$ cat src/rtl/alu_dsp48_wide_seq.sv
// Splits one wide ADD/SUB/AND/OR request into W-bit limbs for AluDsp48, chaining carry/borrow serially
// (3 cycles per arithmetic limb, logic limbs pipelined); result is held in DONE until resp_ready.
module alu_dsp48_wide_seq #(
   parameter int W     = 16,
   parameter int LIMBS = 4
) (
   input  logic                 clock,
   input  logic                 reset,
   input  logic                 req_valid,
   output logic                 req_ready,
   input  logic [1:0]           req_op,
   input  logic [2:0]           req_limbs,
   input  logic [W*LIMBS-1:0]   req_a,
   input  logic [W*LIMBS-1:0]   req_b,
   input  logic                 req_cin,
   output logic                 resp_valid,
   input  logic                 resp_ready,
   output logic [W*LIMBS-1:0]   resp_data,
   output logic                 resp_cout,
   output logic [W-1:0]         dsp_in0,
   output logic [W-1:0]         dsp_in1,
   output logic                 dsp_carryin,
   output logic [8:0]           dsp_opmode,
   output logic [3:0]           dsp_alumode,
   output logic [1:0]           dsp_setinst,
   output logic                 dsp_valid_in,
   input  logic [W-1:0]         dsp_out,
   input  logic                 dsp_carryout,
   input  logic                 dsp_valid_out
);

   localparam int CW = $clog2(LIMBS + 1);
   localparam logic [1:0] OP_ADD = 2'b00;
   localparam logic [1:0] OP_SUB = 2'b01;
   localparam logic [1:0] OP_OR  = 2'b11;

   typedef enum logic [2:0] {
      IDLE, ARITH_ISSUE, ARITH_WAIT, LOGIC_STREAM, LOGIC_DRAIN, DONE
   } state_t;

   state_t             state, state_nxt;
   logic [1:0]         op_q, issue_op;
   logic [CW-1:0]      n_q, eff_limbs, iss_cnt, rcv_cnt, issue_idx;
   logic [W*LIMBS-1:0] a_q, b_q;
   logic               accept, issue, issue_cin, capture, last_limb, chain;
   logic [W-1:0]       sel_a, sel_b;

   assign req_ready   = (state == IDLE) && !reset;
   assign resp_valid  = (state == DONE);
   assign dsp_setinst = 2'b00;

   always_ff @(posedge clock) begin
      if (reset) state <= IDLE;
      else       state <= state_nxt;
   end

   always_comb begin
      state_nxt = state;
      accept    = 1'b0;
      issue     = 1'b0;
      issue_idx = '0;
      issue_cin = 1'b0;
      capture   = 1'b0;
      last_limb = 1'b0;
      // DSP48E2 subtract reports borrow as an active-low carryout
      chain     = (op_q == OP_SUB) ? ~dsp_carryout : dsp_carryout;

      if (req_limbs == 3'd0)          eff_limbs = CW'(1);
      else if (int'(req_limbs) > LIMBS) eff_limbs = CW'(LIMBS);
      else                            eff_limbs = CW'(req_limbs);

      case (state)
         IDLE: begin
            if (req_valid && req_ready) begin
               accept    = 1'b1;
               issue     = 1'b1;
               issue_cin = req_op[1] ? 1'b0 : req_cin;
               state_nxt = req_op[1] ? LOGIC_STREAM : ARITH_ISSUE;
            end
         end
         ARITH_ISSUE: state_nxt = ARITH_WAIT;
         ARITH_WAIT: begin
            if (dsp_valid_out) begin
               capture = 1'b1;
               if (rcv_cnt == n_q - CW'(1)) begin
                  last_limb = 1'b1;
                  state_nxt = DONE;
               end else begin
                  issue     = 1'b1;
                  issue_idx = rcv_cnt + CW'(1);
                  issue_cin = chain;
                  state_nxt = ARITH_ISSUE;
               end
            end
         end
         LOGIC_STREAM, LOGIC_DRAIN: begin
            if (state == LOGIC_STREAM) begin
               if (iss_cnt < n_q) begin
                  issue     = 1'b1;
                  issue_idx = iss_cnt;
               end else begin
                  state_nxt = LOGIC_DRAIN;
               end
            end
            if (dsp_valid_out) begin
               capture = 1'b1;
               if (rcv_cnt == n_q - CW'(1)) begin
                  last_limb = 1'b1;
                  state_nxt = DONE;
               end
            end
         end
         DONE: if (resp_ready) state_nxt = IDLE;
         default: state_nxt = IDLE;
      endcase

      sel_a = '0;
      sel_b = '0;
      for (int k = 0; k < LIMBS; k++) begin
         if (CW'(k) == issue_idx) begin
            sel_a = a_q[k*W +: W];
            sel_b = b_q[k*W +: W];
         end
      end
      // Limb 0 goes out on the acceptance edge, before the operands are latched
      if (accept) begin
         sel_a = req_a[W-1:0];
         sel_b = req_b[W-1:0];
      end
      issue_op = accept ? req_op : op_q;
   end

   always_ff @(posedge clock) begin
      if (reset) begin
         dsp_in0      <= '0;
         dsp_in1      <= '0;
         dsp_carryin  <= 1'b0;
         dsp_opmode   <= '0;
         dsp_alumode  <= '0;
         dsp_valid_in <= 1'b0;
         resp_data    <= '0;
         resp_cout    <= 1'b0;
         op_q         <= OP_ADD;
         n_q          <= '0;
         a_q          <= '0;
         b_q          <= '0;
         iss_cnt      <= '0;
         rcv_cnt      <= '0;
      end else begin
         dsp_valid_in <= issue;
         if (issue) begin
            dsp_in0     <= sel_a;
            dsp_in1     <= sel_b;
            dsp_carryin <= issue_cin;
            dsp_opmode  <= (issue_op == OP_OR) ? 9'b000111011 : 9'b000110011;
            case (issue_op)
               OP_ADD:  dsp_alumode <= 4'b0000;
               OP_SUB:  dsp_alumode <= 4'b0011;
               default: dsp_alumode <= 4'b1100;
            endcase
         end
         if (accept) begin
            op_q      <= req_op;
            n_q       <= eff_limbs;
            a_q       <= req_a;
            b_q       <= req_b;
            resp_data <= '0;
            resp_cout <= 1'b0;
            iss_cnt   <= CW'(1);
            rcv_cnt   <= '0;
         end else if (issue) begin
            iss_cnt <= iss_cnt + CW'(1);
         end
         if (capture) begin
            for (int k = 0; k < LIMBS; k++) begin
               if (CW'(k) == rcv_cnt) resp_data[k*W +: W] <= dsp_out;
            end
            rcv_cnt <= rcv_cnt + CW'(1);
            if (last_limb) resp_cout <= op_q[1] ? 1'b0 : chain;
         end
      end
   end

endmodule

$ cat config.mk
export PLATFORM = ihp-sg13g2
export DESIGN_NAME = alu_dsp48_wide_seq
export DESIGN_NICKNAME = d
export VERILOG_FILES = /design/src/rtl/alu_dsp48_wide_seq.sv
export SDC_FILE = /design/constraint.sdc
export NUM_CORES = 1
export LEC_CHECK = 0
export BUFFER_PORTS_ARGS = -buffer_cell sg13g2_buf_2
export CAP_MARGIN = 0
export CORE_ASPECT_RATIO = 1.25
export CORE_MARGIN = 20
export CORE_UTILIZATION = 57
export CTS_CLUSTER_DIAMETER = 40
export DETAILED_ROUTE_END_ITERATION = 12
export PLACE_DENSITY = 0.86
export SLEW_MARGIN = 40
export SYNTH_ARGS = -nofsm -noshare
export SYNTH_HDL_FRONTEND = slang
export SYNTH_SLANG_ARGS = --single-unit
$ cat constraint.sdc
create_clock -name clock -period 4 [get_ports clock]
set_clock_uncertainty 0.15 [all_clocks]
set_input_delay 0.8 -clock clock [delete_from_list [all_inputs] [get_ports clock]]
set_output_delay 0.8 -clock clock [all_outputs]
set_load 0.01 [all_outputs]
$ cat ihp-sg13g2_excerpts/config.mk
# Excerpt of ihp-sg13g2/config.mk
# A value set with ?= is a default, which the design's own settings replace.
export DONT_USE_CELLS += \
sg13g2_lgcp_1 \
sg13g2_sighold \
sg13g2_slgcp_1 \
sg13g2_dfrbp_2
export IO_PLACER_V ?= Metal2
export IO_PLACER_H ?= Metal3
export MIN_ROUTING_LAYER    ?= Metal2
export MAX_ROUTING_LAYER    ?= Metal5
$ cat ihp-sg13g2_excerpts/tech.lef
# Excerpt of ihp-sg13g2/lef/sg13g2_tech.lef
LAYER Metal1
  TYPE ROUTING ;
  DIRECTION HORIZONTAL ;
  PITCH 0.42 ;
  WIDTH 0.16 ;
END Metal1
LAYER Metal2
  TYPE ROUTING ;
  DIRECTION VERTICAL ;
  PITCH 0.48 ;
  WIDTH 0.20 ;
END Metal2
LAYER Metal3
  TYPE ROUTING ;
  DIRECTION HORIZONTAL ;
  PITCH 0.42 ;
  WIDTH 0.20 ;
END Metal3
LAYER Metal4
  TYPE ROUTING ;
  DIRECTION VERTICAL ;
  PITCH 0.48 ;
  WIDTH 0.20 ;
END Metal4
LAYER Metal5
  TYPE ROUTING ;
  DIRECTION HORIZONTAL ;
  PITCH 0.42 ;
  WIDTH 0.20 ;
END Metal5
# Excerpt of ihp-sg13g2/lef/sg13g2_stdcell.lef
SITE CoreSite
  CLASS CORE ;
  SIZE 0.48 BY 3.78 ;
END CoreSite
$ cat ihp-sg13g2_excerpts/setRC.tcl
# Excerpt of ihp-sg13g2/setRC.tcl
# kohm/um and pF/um, for estimates until the routed wires are extracted.
set_layer_rc -layer Metal2 -resistance 2.53519E-03 -capacitance 1.69121E-04
set_layer_rc -layer Metal3 -resistance 1.54329E-03 -capacitance 1.82832E-04
set_layer_rc -layer Metal4 -resistance 6.31424E-04 -capacitance 1.66454E-04
set_layer_rc -layer Metal5 -resistance 6.84051E-04 -capacitance 8.57431E-05
set_wire_rc -signal -resistance 2.07259E-03 -capacitance 1.73072E-04
set_wire_rc -clock -resistance 2.48603E-03 -capacitance 1.44812E-04
$ cat ihp-sg13g2_excerpts/cells.lib
/* Parts of the Liberty data used for synthesis and timing (excerpt, values as in the source). It
   holds, for a selection of cell families, the type with the most instances after synthesis of the
   first run. It also covers part of the worst setup path after synthesis of the first run. Delay
   tables are given for some arcs of that path, cut to the rows and columns near its slews and
   loads. Further tables are examples, with their first few index points only. Other cells,
   attributes and tables are omitted. */
/* ihp-sg13g2/lib/sg13g2_stdcell_typ_1p20V_25C.lib */
library (sg13g2_stdcell_typ_1p20V_25C) {
  delay_model : table_lookup;
  capacitive_load_unit (1,pf);
  leakage_power_unit : "1pW";
  time_unit : "1ns";
  voltage_unit : "1V";
  nom_temperature : 25;
  nom_voltage : 1.2;
  operating_conditions (sg13g2_stdcell_typ_1p20V_25C) {
    process : 1;
    temperature : 25;
    voltage : 1.2;
  }
  power_lut_template (POWER_7x7ds1) {
    variable_1 : input_transition_time;
    variable_2 : total_output_net_capacitance;
  }
  lu_table_template (TIMING_DELAY_7x7ds1) {
    variable_1 : input_net_transition;
    variable_2 : total_output_net_capacitance;
  }
  power_lut_template (passive_POWER_7x1ds1) {
    variable_1 : input_transition_time;
  }
  cell (sg13g2_a21oi_1) {
    area : 9.072;
    cell_leakage_power : 114.477;
    pin (Y) {
      direction : "output";
      function : "!((A1*A2)+B1)";
    }
    pin (A1) {
      direction : "input";
      capacitance : 0.00301392;
      rise_capacitance : 0.00298592;
      fall_capacitance : 0.00304192;
    }
    pin (A2) {
      direction : "input";
      capacitance : 0.00304949;
      rise_capacitance : 0.00309582;
      fall_capacitance : 0.00300316;
    }
    pin (B1) {
      direction : "input";
      capacitance : 0.00287829;
      rise_capacitance : 0.0029488;
      fall_capacitance : 0.00280779;
    }
  }
  cell (sg13g2_buf_1) {
    area : 7.2576;
    cell_leakage_power : 110.317;
    pin (X) {
      direction : "output";
      function : "A";
      timing () {
        related_pin : "A";
        timing_sense : positive_unate;
        timing_type : combinational;
        cell_fall (TIMING_DELAY_7x7ds1) {
          index_1 ("0.0186, 0.0966");
          index_2 ("0.001, 0.0234, 0.039, 0.0648");
          values ( \
            "0.0526983, 0.107891, 0.142774, 0.200168", \
            "0.0854813, 0.142136, 0.177085, 0.234525" \
          );
        }
      }
    }
    pin (A) {
      direction : "input";
      capacitance : 0.00226339;
      rise_capacitance : 0.00229273;
      fall_capacitance : 0.00223405;
    }
  }
  cell (sg13g2_dfrbpq_1) {
    area : 48.9888;
    cell_leakage_power : 510.516;
    pin (Q) {
      direction : "output";
      function : "IQ";
    }
    pin (CLK) {
      direction : "input";
      capacitance : 0.00276968;
      rise_capacitance : 0.00296935;
      fall_capacitance : 0.00253673;
      internal_power () {
        rise_power (passive_POWER_7x1ds1) {
          index_1 ("0.0186, 0.0966, 0.174");
          values ( \
            "0.0110468, 0.0106605, 0.0106869" \
          );
        }
      }
    }
    pin (D) {
      direction : "input";
      capacitance : 0.00141962;
      rise_capacitance : 0.00140953;
      fall_capacitance : 0.00142972;
    }
    pin (RESET_B) {
      direction : "input";
      capacitance : 0.00508666;
      rise_capacitance : 0.00509659;
      fall_capacitance : 0.00507838;
    }
    ff (IQ,IQN) {
      clear : "RESET_B'";
      clocked_on : "CLK";
      next_state : "D";
    }
  }
  cell (sg13g2_nand2_1) {
    area : 7.2576;
    cell_leakage_power : 81.2456;
    pin (Y) {
      direction : "output";
      function : "!(A*B)";
      internal_power () {
        related_pin : "B";
        rise_power (POWER_7x7ds1) {
          index_1 ("0.0186, 0.0966");
          index_2 ("0.001, 0.0234, 0.039");
          values ( \
            "0.00191815, 0.00206323, 0.00203896", \
            "0.00176814, 0.00192937, 0.00193448" \
          );
        }
      }
    }
    pin (A) {
      direction : "input";
      capacitance : 0.00288593;
      rise_capacitance : 0.00292764;
      fall_capacitance : 0.00284422;
    }
    pin (B) {
      direction : "input";
      capacitance : 0.00297812;
      rise_capacitance : 0.00309603;
      fall_capacitance : 0.0028602;
    }
  }
  cell (sg13g2_nor3_1) {
    area : 9.072;
    pin (Y) {
      direction : "output";
      function : "!(A+B+C)";
      timing () {
        related_pin : "B";
        timing_sense : negative_unate;
        timing_type : combinational;
        cell_rise (TIMING_DELAY_7x7ds1) {
          index_1 ("0.0186, 0.0966, 0.174");
          index_2 ("0.001, 0.0234, 0.039");
          values ( \
            "0.0713288, 0.270165, 0.406929", \
            "0.0964829, 0.298894, 0.436026", \
            "0.112423, 0.325133, 0.462346" \
          );
        }
      }
    }
    pin (A) {
      direction : "input";
      capacitance : 0.00301098;
      rise_capacitance : 0.00297013;
      fall_capacitance : 0.00305182;
    }
    pin (B) {
      direction : "input";
      capacitance : 0.00302226;
      rise_capacitance : 0.00301265;
      fall_capacitance : 0.00303188;
    }
    pin (C) {
      direction : "input";
      capacitance : 0.00289876;
      rise_capacitance : 0.00297618;
      fall_capacitance : 0.00282134;
    }
  }
  cell (sg13g2_o21ai_1) {
    area : 9.072;
    cell_leakage_power : 126.64;
    pin (Y) {
      direction : "output";
      function : "!((A1+A2)*B1)";
    }
    pin (A1) {
      direction : "input";
      capacitance : 0.00337155;
      rise_capacitance : 0.00346418;
      fall_capacitance : 0.00327892;
    }
    pin (A2) {
      direction : "input";
      capacitance : 0.0033406;
      rise_capacitance : 0.00352754;
      fall_capacitance : 0.00315366;
    }
    pin (B1) {
      direction : "input";
      capacitance : 0.00320963;
      rise_capacitance : 0.00329962;
      fall_capacitance : 0.00311964;
    }
  }
}
Word-level counts from Yosys, hierarchy flattened

Index checks and enable logic that the tools add are counted.

Register bits: 254
Bits in latches: 0
Bits in writable memories: 0
ROM bits: 0
Word-level logic and storage cells: 116
Memories: 0

Add/sub/neg operators: 3
Multipliers: 0
Div/mod/pow operators: 0
Order comparisons: 2
Equal/unequal tests: 18
Shifts and indexed selects: 0
Mux-type cells: 62
Bitwise operators: 1
Reductions and logical operators: 14

Operators with widths:

| cell                                                  | number |
|---|---|
| two-way mux 16 bit                                    | 14 |
| two-way mux 64 bit                                    | 2 |
| two-way mux 3 bit                                     | 16 |
| two-way mux 1 bit                                     | 22 |
| one-hot mux 3 bit (5 select lines)                    | 1 |
| equality test 2 x 3 -> 1 bit, first input constant    | 4 |
| logical NOT 3 bit                                     | 4 |
| one-hot mux 4 bit (2 select lines)                    | 1 |
| adder 3 x 1 -> 3 bit, second input constant           | 2 |
| equality test 1 x 3 -> 1 bit, first input constant    | 2 |
| equality test 3 x 2 -> 1 bit, second input constant   | 2 |
| equality test 3 bit, second input constant            | 2 |
| one-hot mux 3 bit (2 select lines)                    | 1 |
| equality test 2 x 1 -> 1 bit, second input constant   | 2 |
| two-way mux 2 bit                                     | 2 |
| two-way mux 4 bit                                     | 1 |
| inequality test 2 x 1 -> 1 bit, second input constant | 2 |
| nonzero test 2 bit                                    | 2 |
| OR reduction 2 bit                                    | 2 |
| equality test 3 x 1 -> 1 bit, second input constant   | 1 |
| equality test 3 bit                                   | 1 |
| > comparator 3 bit, second input constant             | 1 |
| less-than comparator 3 bit                            | 1 |
| one-hot mux 1 bit (3 select lines)                    | 1 |
| 10 further kinds                                      | 11 |

Depth between registers and ports, before layout

Gate-level depths: netlist of the first run.

Depth in word-level cells: 11
Mapped depth: 13

Worst setup path before layout of the first run

OpenSTA, ideal clock, no wires.

Path type: input port to output port
Start point: input reset
End point: output req_ready
Arrival time: 1.458 ns
Required time: 3.050 ns
Slack: 1.592 ns
Cell stages on the path: 5
Path buffers: 4
Cell sequence: buf_1 buf_1 buf_1 buf_1 nor3_1

Cells in the longest elaborated chain, start to end: 2

RTL lines:

| what               | line | RTL |
|---|---|---|
| start: declaration | 8    | `input logic reset,` |
| logical NOT 1 bit  | 48   | `assign req_ready = (state == IDLE) && !reset;` |
| logical AND 1 bit  | 48   |  |
| end: declaration   | 10   | `output logic req_ready,` |

No other way between the ends.

Worst setup path after layout of the first run

Start point: input req_valid
End point: register dsp_in0[10]

Cells in the longest elaborated chain, start to end: 4
Elaborated cells between the ends (all ways): 5

RTL lines:

| what                   | line | RTL |
|---|---|---|
| start: declaration     | 9    | `input logic req_valid,` |
| logical AND 1 bit (*)  | 74   | `if (req_valid && req_ready) begin` |
| two-way mux 1 bit (*)  | 74   |  |
| two-way mux 1 bit      | 72   | `case (state)` |
| two-way mux 16 bit     | 126  | `if (accept) begin` |
| end signal: assignment | 152  | `dsp_in0 <= sel_a;` |
| end: declaration       | 20   | `output logic [W-1:0] dsp_in0,` |

Mark *: on every way between the ends. The rest lies on a longest branch, timed or not.
A chain may end at the register's enable or synchronous reset.

Cells and area after synthesis of the first run, for the excerpt's cell types

Cells by type:

| cell type        | number | area of all instances (µm²) |
|---|---|---|
| dfrbpq_1         | 245    | 12002.3 |
| nand2_1          | 230    | 1669.2 |
| a21oi_1          | 111    | 1007.0 |
| buf_1            | 87     | 631.4 |
| o21ai_1          | 82     | 743.9 |
| nor3_1           | 18     | 163.3 |
| other types (29) | 529    | 5634.6 |
| all cells        | 1302   | 21851.7 |

Cell delays on the worst setup path before layout of the first run

OpenSTA, ideal clock, no wires.

Path type: input port to output port
Input arrival: 0.8000 ns

Arcs:

| cell type | arc    | edge in and out | input transition (ns) | fanout | load (pF) | arc delay (ns) |
|---|---|---|---|---|---|---|
| buf_1     | A -> X | fall -> fall    | 0.0000                | 5      | 0.0127    | 0.0736 |
| buf_1     | A -> X | fall -> fall    | 0.0482                | 10     | 0.0262    | 0.1273 |
| buf_1     | A -> X | fall -> fall    | 0.0885                | 10     | 0.0221    | 0.1354 |
| buf_1     | A -> X | fall -> fall    | 0.0767                | 10     | 0.0283    | 0.1444 |
| nor3_1    | B -> Y | fall -> rise    | 0.0948                | 1      | 0.0100    | 0.1772 |

Arrival time: 1.4579 ns
Required time: 3.0500 ns
Slack: 1.5921 ns

==> impl_metrics.csv, run 1 <==
group,metric,value,unit
critical_path,worstPathArrival,2.68,ns
sta,fin_crit_sh,0.662,
layout,seq_area,0.0120,mm²
synth,yosys_most_used_dff,"dfrbpq_1",
sta,fin_ws,1.35,ns
die,dieHeight,259,µm
layout,multi_input_area,0.00829,mm²
critical_path,cp.required,4.03,ns
synth,ys_warn_count,1,
synth,synth_top_area_frac,0.549,
sta,max_clock_freq,0.378,GHz
global_route,grt_use_total,0.119,
layout,diodes,0,
critical_path,cp_max_fo,8,
route,dr.pass1.iters,4,
sta,drv_fanout,0,
global_route,grt_pass1_wl,76.9,mm
global_route,grt_overflow,0,
placement,dpl.hpwl,39.4,mm
die,fp-row-count,57,
global_route,grt_max_degree,9,
clock_network,cts_buffers,47,
synth,synth_top_area_cell,"dfrbpq_1",
critical_path,cp-start-kind,"primary input",
critical_path,worstSetupPathType,"in2reg",
flow_run,maxCapViolCount,0,
sta,setup_viol,0,
sta,hold_viol,0,
power_and_ir_drop,irDropWorstVdd,4510,µV
clock_network,clk_latency,0.30,ns
synth,synth_cells,1302,
layout,nets,2022,
synth,ys_types,35,
power_and_ir_drop,leakagePower,793,nW
die,start_util,0.581,
global_route,grt_pass1_vias,11100,
route,dr_total_vias,10900,
clock_network,cts_buffer_depth,3,
clock_network,cts_hold_buf,0,
clock_network,cts_setup_buffers,0,
sta,tightest_slew,0.740,ns
synth,synthSimpleGateAreaFrac,0.218,
synth,synth-seq-cells,245,
die,die_area,0.0557,mm²
synth,avgSynthCellArea,16.8,µm²
sta,slew_headroom,0.705,
placement,io_buffers,265,
power_and_ir_drop,p_per_area,265,mW/mm²
worst_hold_path,hold_class,"reg2reg",
layout,nFillCells,1586,
placement,dp_slack,0.978,ns
die,core,0.0376,mm²
route,routedWlPerCell,26.7,µm
synth,ys_seq_area_frac,0.549,
synth,syn_area,0.0219,mm²
layout,drive_above_1_share,0.185,
clock_network,cts_max_level,3,
synth,synth.mux.area_fraction,0.0216,
die,fp.dieW,215,µm
route,post-route-drc-count,0,
sta,whs,0.149,ns
route,viasPerCell,5.75,
clock_network,cts.sinks,245,
synth,yosys-top-cells-area,"dfrbpq_1, nand2_1, a21oi_1",
sta,rsz0062_at_grt,"no",
route,wirelength,50.4,mm
clock_network,cts-root-buf,"buf_8",
placement,place_congestion,0.568,
run_status,outcome,"finished clean",
sta,drv_slew,0,
route,ant_nets,0,
synth,synth-compound-area-share,0.133,
die,n_tap_cell,0,
critical_path,critPathCaptureType,"flip-flop",
synth,synth-xor-area-share,0.00598,
sta,period_needed,2.65,ns
route,drtIter0Drc,681,
clock_network,cts_tree,"built",
sta,fin_setup_tns,0,ns
clock_network,cts_resized,0,
global_route,antenna_found_initial,0,
layout,area.growth.synth_to_final,28.5,%
synth,synth_comb_area_leader,"simple AND/OR/NAND/NOR gates",
die,ioPinCount,272,
clock_network,clk_pin_slew,0.02,ns
[stage by stage]
step / cells / power, mW / utilization / instance area (µm²)
global placement: 1817 / 4.86 / 0.686 / 25800
finish: 1888 / 7.43 / 0.746 / 28100
CTS: 1888 / 7.43 / 0.746 / 28100
floorplan: 1551 / 4.55 / - / 23700
global route: 1888 / 7.66 / 0.746 / 28100
detailed placement: 1817 / 4.90 / 0.686 / 25800
[registers in the layout (all words and copies together) (netlist names)]
register / flops
b_q: 64
resp_cout: 1
rcv_cnt: 3
dsp_carryin: 1
dsp_valid_in: 1
state: 3
dsp_in1: 16
dsp_alumode: 2
resp_data: 64
a_q: 64
dsp_opmode: 2
n_q: 3
op_q: 2
dsp_in0: 16
iss_cnt: 3
[critical path: stages]
cell and delay [ns]:
buf_2 0.06, inv_1 0.03, nor4_1 0.60, nor3_2 0.24, nor3_1 0.52, buf_1 0.26, nand2_1 0.11, nand4_1 0.06
[cell usage after synthesis, types with 11 or more instances]
cell / count
mux2_1: 26
buf_2: 23
a221oi_1: 16
nand3b_1: 41
nor3_1: 18
buf_4: 15
nand4_1: 26
nand3_1: 62
a22oi_1: 72
dfrbpq_1: 245
nor2_1: 25
o21ai_1: 82
a21oi_1: 111
nand2_2: 11
inv_1: 64
buf_1: 87
nand2_1: 230
a21o_1: 12
nand2b_1: 68
[routing by layer]
| layer | GRT usage | routed length (µm) | vias up |
|---|---|---|---|
| Metal4 | 0.00679 | 2460 | 0 |
| Metal1 | - | - | 5546 |
| Metal5 | 0 | 0 | - |
| Metal2 | 0.299 | 25900 | 4977 |
| Metal3 | 0.183 | 22000 | 341 |
[where the power goes]
group | internal (mW) | switching, mW
Clock | 1.72 | 0.800
Combinational | 0.369 | 0.587
Sequential | 3.80 | 0.150
[logic make-up after synthesis]
family	Yosys count
flip-flops	245
buffers and inverters	193
XOR/XNOR	9
multiplexers	26
AO/OA/AOI/OAI	293
other	2
AND/OR/NAND/NOR	534
[cells in the final DEF (no fill, tap or decap), types with 7 or more instances in the layout]
master,netlist,routed
inv_2,0,7
buf_16,2,42
buf_8,2,10
nor2b_1,9,9
mux2_1,26,26
nor2_1,25,25
o21ai_1,82,82
and2_1,9,9
xnor2_1,9,9
inv_1,64,73
nand4_1,26,26
a221oi_1,16,16
nand2b_1,68,68
buf_1,87,130
nand3b_1,41,41
nor3_1,18,18
a22oi_1,72,72
nand3_1,62,62
nand2_2,11,11
tiehi,1,245
a21oi_1,111,111
dfrbpq_1,245,245
a21o_1,12,12
buf_2,23,265
nand2_1,230,230
[layout make-up]
| class | count | share of cell area |
|---|---|---|
| clock inverter | 19 | 0.00472 |
| multi-input combinational | 862 | 0.295 |
| clock buffer | 52 | 0.0762 |
| sequential | 245 | 0.427 |
| timing repair buffer | 395 | 0.119 |
| inverter | 64 | 0.0124 |
| tie | 251 | 0.0649 |
[path summary, 6_finish.rpt]
| check | slack [ns] | endpoint | startpoint | cells past startpoint |
|---|---|---|---|---|
| worst max-delay path | 1.35 | dsp_in0[10] | req_valid | 8 |
| worst min-delay path | 0.15 | dsp_opmode[3] | dsp_opmode[3] | 2 |
| worst max register to register | 1.49 | dsp_in1[11] | rcv_cnt[0] | 10 |
| worst min register to register | 0.15 | dsp_opmode[3] | dsp_opmode[3] | 2 |
Power figures use the tool's default switching activity.
==> run 2, diff against run 1 <==
--- a/config.mk
+++ b/config.mk
@@ -9,10 +9,10 @@
 export CAP_MARGIN = 0
 export CORE_ASPECT_RATIO = 1.25
 export CORE_MARGIN = 20
-export CORE_UTILIZATION = 57
+export CORE_UTILIZATION = 55
 export CTS_CLUSTER_DIAMETER = 40
 export DETAILED_ROUTE_END_ITERATION = 12
-export PLACE_DENSITY = 0.86
+export PLACE_DENSITY = 0.84
 export SLEW_MARGIN = 40
 export SYNTH_ARGS = -nofsm -noshare
 export SYNTH_HDL_FRONTEND = slang
==> constraint.sdc (replaced) <==
create_clock -name clock -period 2.5 [get_ports clock]
set_clock_uncertainty 0.15 [all_clocks]
set_input_delay 0.5 -clock clock [delete_from_list [all_inputs] [get_ports clock]]
set_output_delay 0.5 -clock clock [all_outputs]
set_load 0.01 [all_outputs]
==> impl_metrics.csv, run 2 (synthesis results as in run 1) <==
group,metric,value,unit
run_status,outcome,"finished clean",
critical_path,endpoint,"dsp_in1[4]",
sta,slew_headroom,0.765,
die,dieHeight,263,µm
sta,whs,0.148,ns
placement,place_congestion,0.587,
clock_network,cts_buffer_depth,3,
sta,rsz0062_at_grt,"no",
clock_network,clk_pin_slew,0.03,ns
power_and_ir_drop,pwr-share-clk,0.375,
sta,drv_slew,0,
clock_network,cts.sinks,245,
layout,final_common_cell,"buf_2",
clock_network,cts_max_level,3,
sta,drv_fanout,0,
layout,stdcell_count,1912,
power_and_ir_drop,power_frac_seq,0.501,
sta,max_clock_freq,0.444,GHz
layout,nFillCells,1663,
route,wirelength,51.7,mm
route,drtIter0Drc,678,
sta,fin_crit_sh,0.901,
route,routedWlPerCell,27.0,µm
sta,setup_viol,0,
clock_network,cts_hold_buf,0,
flow_run,maxCapViolCount,0,
global_route,antenna_found_initial,0,
critical_path,worstPathArrival,2.29,ns
power_and_ir_drop,power_switching,2.63,mW
clock_network,cts-root-buf,"buf_8",
clock_network,clk_latency,0.32,ns
global_route,grt_pass1_wl,78.0,mm
power_and_ir_drop,switching_share,0.209,
layout,post-route-util,0.734,
placement,dpl.hpwl,40.4,mm
global_route,grt_pass1_vias,11000,
global_route,grt_use_total,0.116,
critical_path,cp.required,2.54,ns
critical_path,critPathCaptureType,"flip-flop",
power_and_ir_drop,p_int,10.0,mW
placement,io_buffers,265,
critical_path,worstSetupPathType,"reg2reg",
critical_path,worstRegToRegCells,8,
sta,tightest_slew,0.588,ns
critical_path,rr_startpoint,"iss_cnt[0]",
die,ioPinCount,272,
critical_path,cp-start-kind,"flip-flop",
critical_path,rr_endpoint,"dsp_in1[4]",
global_route,grt_overflow,0,
die,start_util,0.560,
route,dr.pass1.iters,5,
sta,period_needed,2.25,ns
die,die_area,0.0574,mm²
worst_hold_path,min-delay-start,"b_q[26]",
power_and_ir_drop,p_per_area,441,mW/mm²
critical_path,rrSetupSlack,0.25,ns
clock_network,cts_buffers,50,
power_and_ir_drop,leakagePower,858,nW
clock_network,cts_resized,0,
worst_hold_path,hold_class,"reg2reg",
critical_path,startpoint,"iss_cnt[0]",
placement,dp.cells,1830,
die,fp-row-count,58,
route,dr_total_vias,11100,
layout,drive_above_1_share,0.197,
global_route,grt_max_degree,9,
power_and_ir_drop,comb_power_share,0.124,
clock_network,cts_setup_buffers,0,
die,n_tap_cell,0,
clock_network,cts_tree,"built",
die,fp.dieW,218,µm
layout,final_cell_mix,"buf_2, dfrbpq_1, tiehi, nand2_1, buf_1",
layout,nets,2038,
route,ant_nets,0,
power_and_ir_drop,irDropWorstVdd,9530,µV
layout,diodes,0,
layout,area.growth.synth_to_final,31.1,%
sta,hold_viol,0,
route,post-route-drc-count,0,
critical_path,cp_max_fo,8,
route,viasPerCell,5.82,
layout,reg_top3,"a_q: 64 flops, b_q: 64 flops, resp_data: 64 flops",
die,core,0.0390,mm²
sta,fin_setup_tns,0,ns
==> run 2: changes by cell type in the layout (fill, tap and decap cells not counted) <==
cell / change
inv_4: +5
inv_1: -6
inv_2: +1
buf_2: +9
buf_1: +4
buf_8: +3
buf_16: +8
==> run 2: how the worst min path moves through the flow <==
stage | to | depth (start not counted) | slack, ns
detailed placement | b_q[12] | 2 | 0.14
floorplan | a_q[47] | 2 | 0.13
CTS | b_q[12] | 2 | 0.15
global placement | b_q[15] | 2 | 0.14
global route | a_q[61] | 2 | 0.16
finish | b_q[26] | 2 | 0.15
==> run 2: critical path, cell delays in order (launching register included) <==
cell and delay (ns):
dfrbpq_1 0.23, inv_1 0.09, a221oi_1 0.33, nor3_1 0.20
nor3_1 0.50, buf_1 0.23, buf_1 0.20, a22oi_1 0.13
nand4_1 0.07
==> run 2: layout make-up <==
cell class              count  area [µm²]  area share
repair buffers            408        3460       0.121
clock inverters            19         161     0.00563
tie cells                 251        1820      0.0636
flip-flops and latches    245       12000       0.419
clock buffers              63        2570      0.0898
multi-input cells         862        8290       0.289
inverters                  64         348      0.0122
==> run 2: stage by stage <==
step | power (mW) | setup slack, ns | cell area [µm²]
5_1_grt | 13.0 | 0.0484 | 28700
2_1_floorplan | 7.28 | 0.642 | 23700
3_3_place_gp | 7.81 | 0.244 | 25900
6_report | 12.6 | 0.247 | 28700
3_5_place_dp | 7.88 | 0.180 | 25900
4_1_cts | 12.6 | 0.254 | 28700
==> run 2: routing by layer <==
layer   vias to the layer above  GRT usage  part of all wire  routed length [µm]
Metal1                     5592          -                 -                   -
Metal3                      375      0.173              0.43               22200
Metal5                        -          0           0.00023                  12
Metal2                     5153      0.302              0.53               27300
Metal4                        4    0.00461             0.043                2250
==> run 2: power by group through the flow <==
stage	clock network (mW)	registers [mW]	logic, mW
after floorplan	0	6.28	1.00
after global placement	0	6.35	1.46
after detailed placement	0	6.36	1.52
after CTS	4.75	6.32	1.54
after global routing	4.90	6.36	1.72
final	4.74	6.33	1.56
==> run 3, diff against run 2 <==
--- a/config.mk
+++ b/config.mk
@@ -9,10 +9,10 @@
 export CAP_MARGIN = 0
 export CORE_ASPECT_RATIO = 1.25
 export CORE_MARGIN = 20
-export CORE_UTILIZATION = 55
+export CORE_UTILIZATION = 24
 export CTS_CLUSTER_DIAMETER = 40
 export DETAILED_ROUTE_END_ITERATION = 12
-export PLACE_DENSITY = 0.84
+export PLACE_DENSITY = 0.43
 export SLEW_MARGIN = 40
 export SYNTH_ARGS = -nofsm -noshare
 export SYNTH_HDL_FRONTEND = slang
==> impl_metrics.csv, run 3 (synthesis results as in run 1) <==
group,metric,value,unit
power_and_ir_drop,comb_power_share,0.108,
critical_path,path_buf_inv,1,
critical_path,worstSetupPathType,"reg2reg",
critical_path,worstRegToRegCells,8,
power_and_ir_drop,irDropWorstVdd,10600,µV
power_and_ir_drop,p_int,11.7,mW
layout,final_cell_mix,"buf_2, dfrbpq_1, tiehi, nand2_1, buf_1",
critical_path,path_cells,"xnor2_1 -> nand4_1 -> and4_1 -> nor2_2 -> buf_1 -> mux2_1 -> nand2_1 -> nand4_1",
layout,final_common_cell,"buf_2",
clock_network,cts-root-buf,"buf_16",
die,core,0.0896,mm²
route,ant_nets,0,
critical_path,rr_startpoint,"rcv_cnt[2]",
sta,fin_setup_tns,0,ns
critical_path,cp-start-kind,"flip-flop",
clock_network,cts_buffer_depth,3,
power_and_ir_drop,switching_share,0.203,
route,dr.pass1.iters,4,
critical_path,path_depth,8,
layout,area.growth.synth_to_final,37.8,%
die,fp.dieW,310,µm
power_and_ir_drop,finalPower,14.7,mW
placement,dpl.hpwl,47.7,mm
placement,dp.cells,1840,
power_and_ir_drop,power_frac_seq,0.429,
sta,hold_viol,0,
run_status,violations,"fanout limit",
placement,io_buffers,265,
layout,nets,2076,
critical_path,endpoint,"dsp_in0[15]",
route,routedWlPerCell,30.2,µm
die,dieHeight,377,µm
clock_network,cts_tree,"built",
layout,post-route-util,0.336,
global_route,grt_pass1_vias,11300,
die,n_tap_cell,0,
clock_network,clk_pin_slew,0.02,ns
clock_network,clk_latency,0.31,ns
clock_network,cts_resized,0,
route,wl_metal2,27.7,mm
critical_path,cp_slowest_cell,"dfrbpq_1",
sta,rsz0062_at_grt,"no",
critical_path,cpPeakStageDelay,0.30,ns
clock_network,cts_buffers,78,
critical_path,rr_endpoint,"dsp_in0[15]",
route,post-route-drc-count,0,
global_route,grt_overflow,0,
layout,stdcell_count,1955,
route,viasPerCell,5.39,
critical_path,cp_max_fo,8,
die,start_util,0.244,
route,drtIter0Drc,345,
route,wl_metal4,444,µm
sta,fin_ws,0.252,ns
critical_path,crit_top_cell,"nand4_1",
sta,slew_headroom,0.808,
critical_path,startpoint,"rcv_cnt[2]",
sta,setup_viol,0,
placement,dp_slack,0.256,ns
clock_network,cts.sinks,245,
sta,tightest_slew,0.481,ns
sta,drv_fanout,1,
critical_path,cp.required,2.52,ns
layout,reg_top3,"a_q: 64 flops, b_q: 64 flops, resp_data: 64 flops",
power_and_ir_drop,p_per_area,489,mW/mm²
global_route,grt_use_total,0.0660,
die,ioPinCount,272,
critical_path,rrSetupSlack,0.25,ns
sta,max_clock_freq,0.445,GHz
sta,drv_slew,0,
layout,diodes,0,
route,dr_total_vias,10500,
die,fp-row-count,88,
clock_network,cts_setup_buffers,0,
critical_path,cp_top_family,"simple AND/OR/NAND/NOR gates",
route,wirelength,59.0,mm
flow_run,maxCapViolCount,0,
route,wl_metal3,30.9,mm
run_status,outcome,"finished, violations left",
global_route,grt_max_degree,17,
placement,place_area,0.0261,mm²
power_and_ir_drop,pwr-share-clk,0.463,
sta,fin_crit_sh,0.899,
clock_network,cts_max_level,4,
layout,drive_above_1_share,0.207,
power_and_ir_drop,power_switching,2.99,mW
worst_hold_path,hold_class,"reg2reg",
critical_path,critPathCaptureType,"flip-flop",
global_route,grt_pass1_wl,86.8,mm
placement,place_congestion,0.579,
critical_path,worstPathArrival,2.27,ns
sta,whs,0.145,ns
global_route,antenna_found_initial,0,
die,die_area,0.117,mm²
power_and_ir_drop,leakagePower,3870,nW
clock_network,cts_hold_buf,0,
sta,period_needed,2.25,ns
layout,stdcell_area,0.0301,mm²
## run 3: cell types whose count changed in the layout (fill, tap and decap cells not counted), sizes merged
| cell | change |
|---|---|
| buf | +38 |
| inv | +5 |
## run 3: worst min path at each step
stage / depth (start not counted) / slack, ns / end / from
global route: 3 / 0.14 / b_q[39] / req_b[39]
CTS: 3 / 0.13 / b_q[32] / req_b[32]
global placement: 2 / 0.14 / b_q[1] / b_q[1]
detailed placement: 2 / 0.14 / b_q[4] / b_q[4]
floorplan: 2 / 0.13 / a_q[47] / a_q[47]
finish: 2 / 0.14 / a_q[54] / a_q[54]
## run 3: per-layer routing
layer   up-vias  global-route usage  share of wire
Metal5        -                   0        0.00020
Metal2     4756               0.142           0.47
Metal4        2                   0         0.0075
Metal1     5690                   -              -
Metal3       85               0.123           0.52
## run 3: power by group through the flow
stage	clock network, mW	logic, mW	registers [mW]
finish	6.81	1.59	6.31
global placement	0	1.60	6.36
CTS	6.88	1.61	6.33
floorplan	0	1.00	6.28
global route	7.10	1.80	6.37
detailed placement	0	1.60	6.36
## run 3: worst register-to-register path, delay by kind of cell, from the launching register on
| kind | cells | stage delay, ns |
|---|---|---|
| multiplexers | 1 | 0.22 |
| flip-flops | 1 | 0.30 |
| XOR/XNOR | 1 | 0.28 |
| AND/OR/NAND/NOR | 5 | 0.87 |
| buffers and inverters | 1 | 0.29 |
## run 3: cell type report
type                       instances  area [µm²]
clock buffer                      91        3910
clock inverter                    24         156
fill                            5936       59500
inverter                          64         348
multi-input combinational        862        8290
sequential                       245       12000
tie                              251        1820
timing repair buffer             418        3590
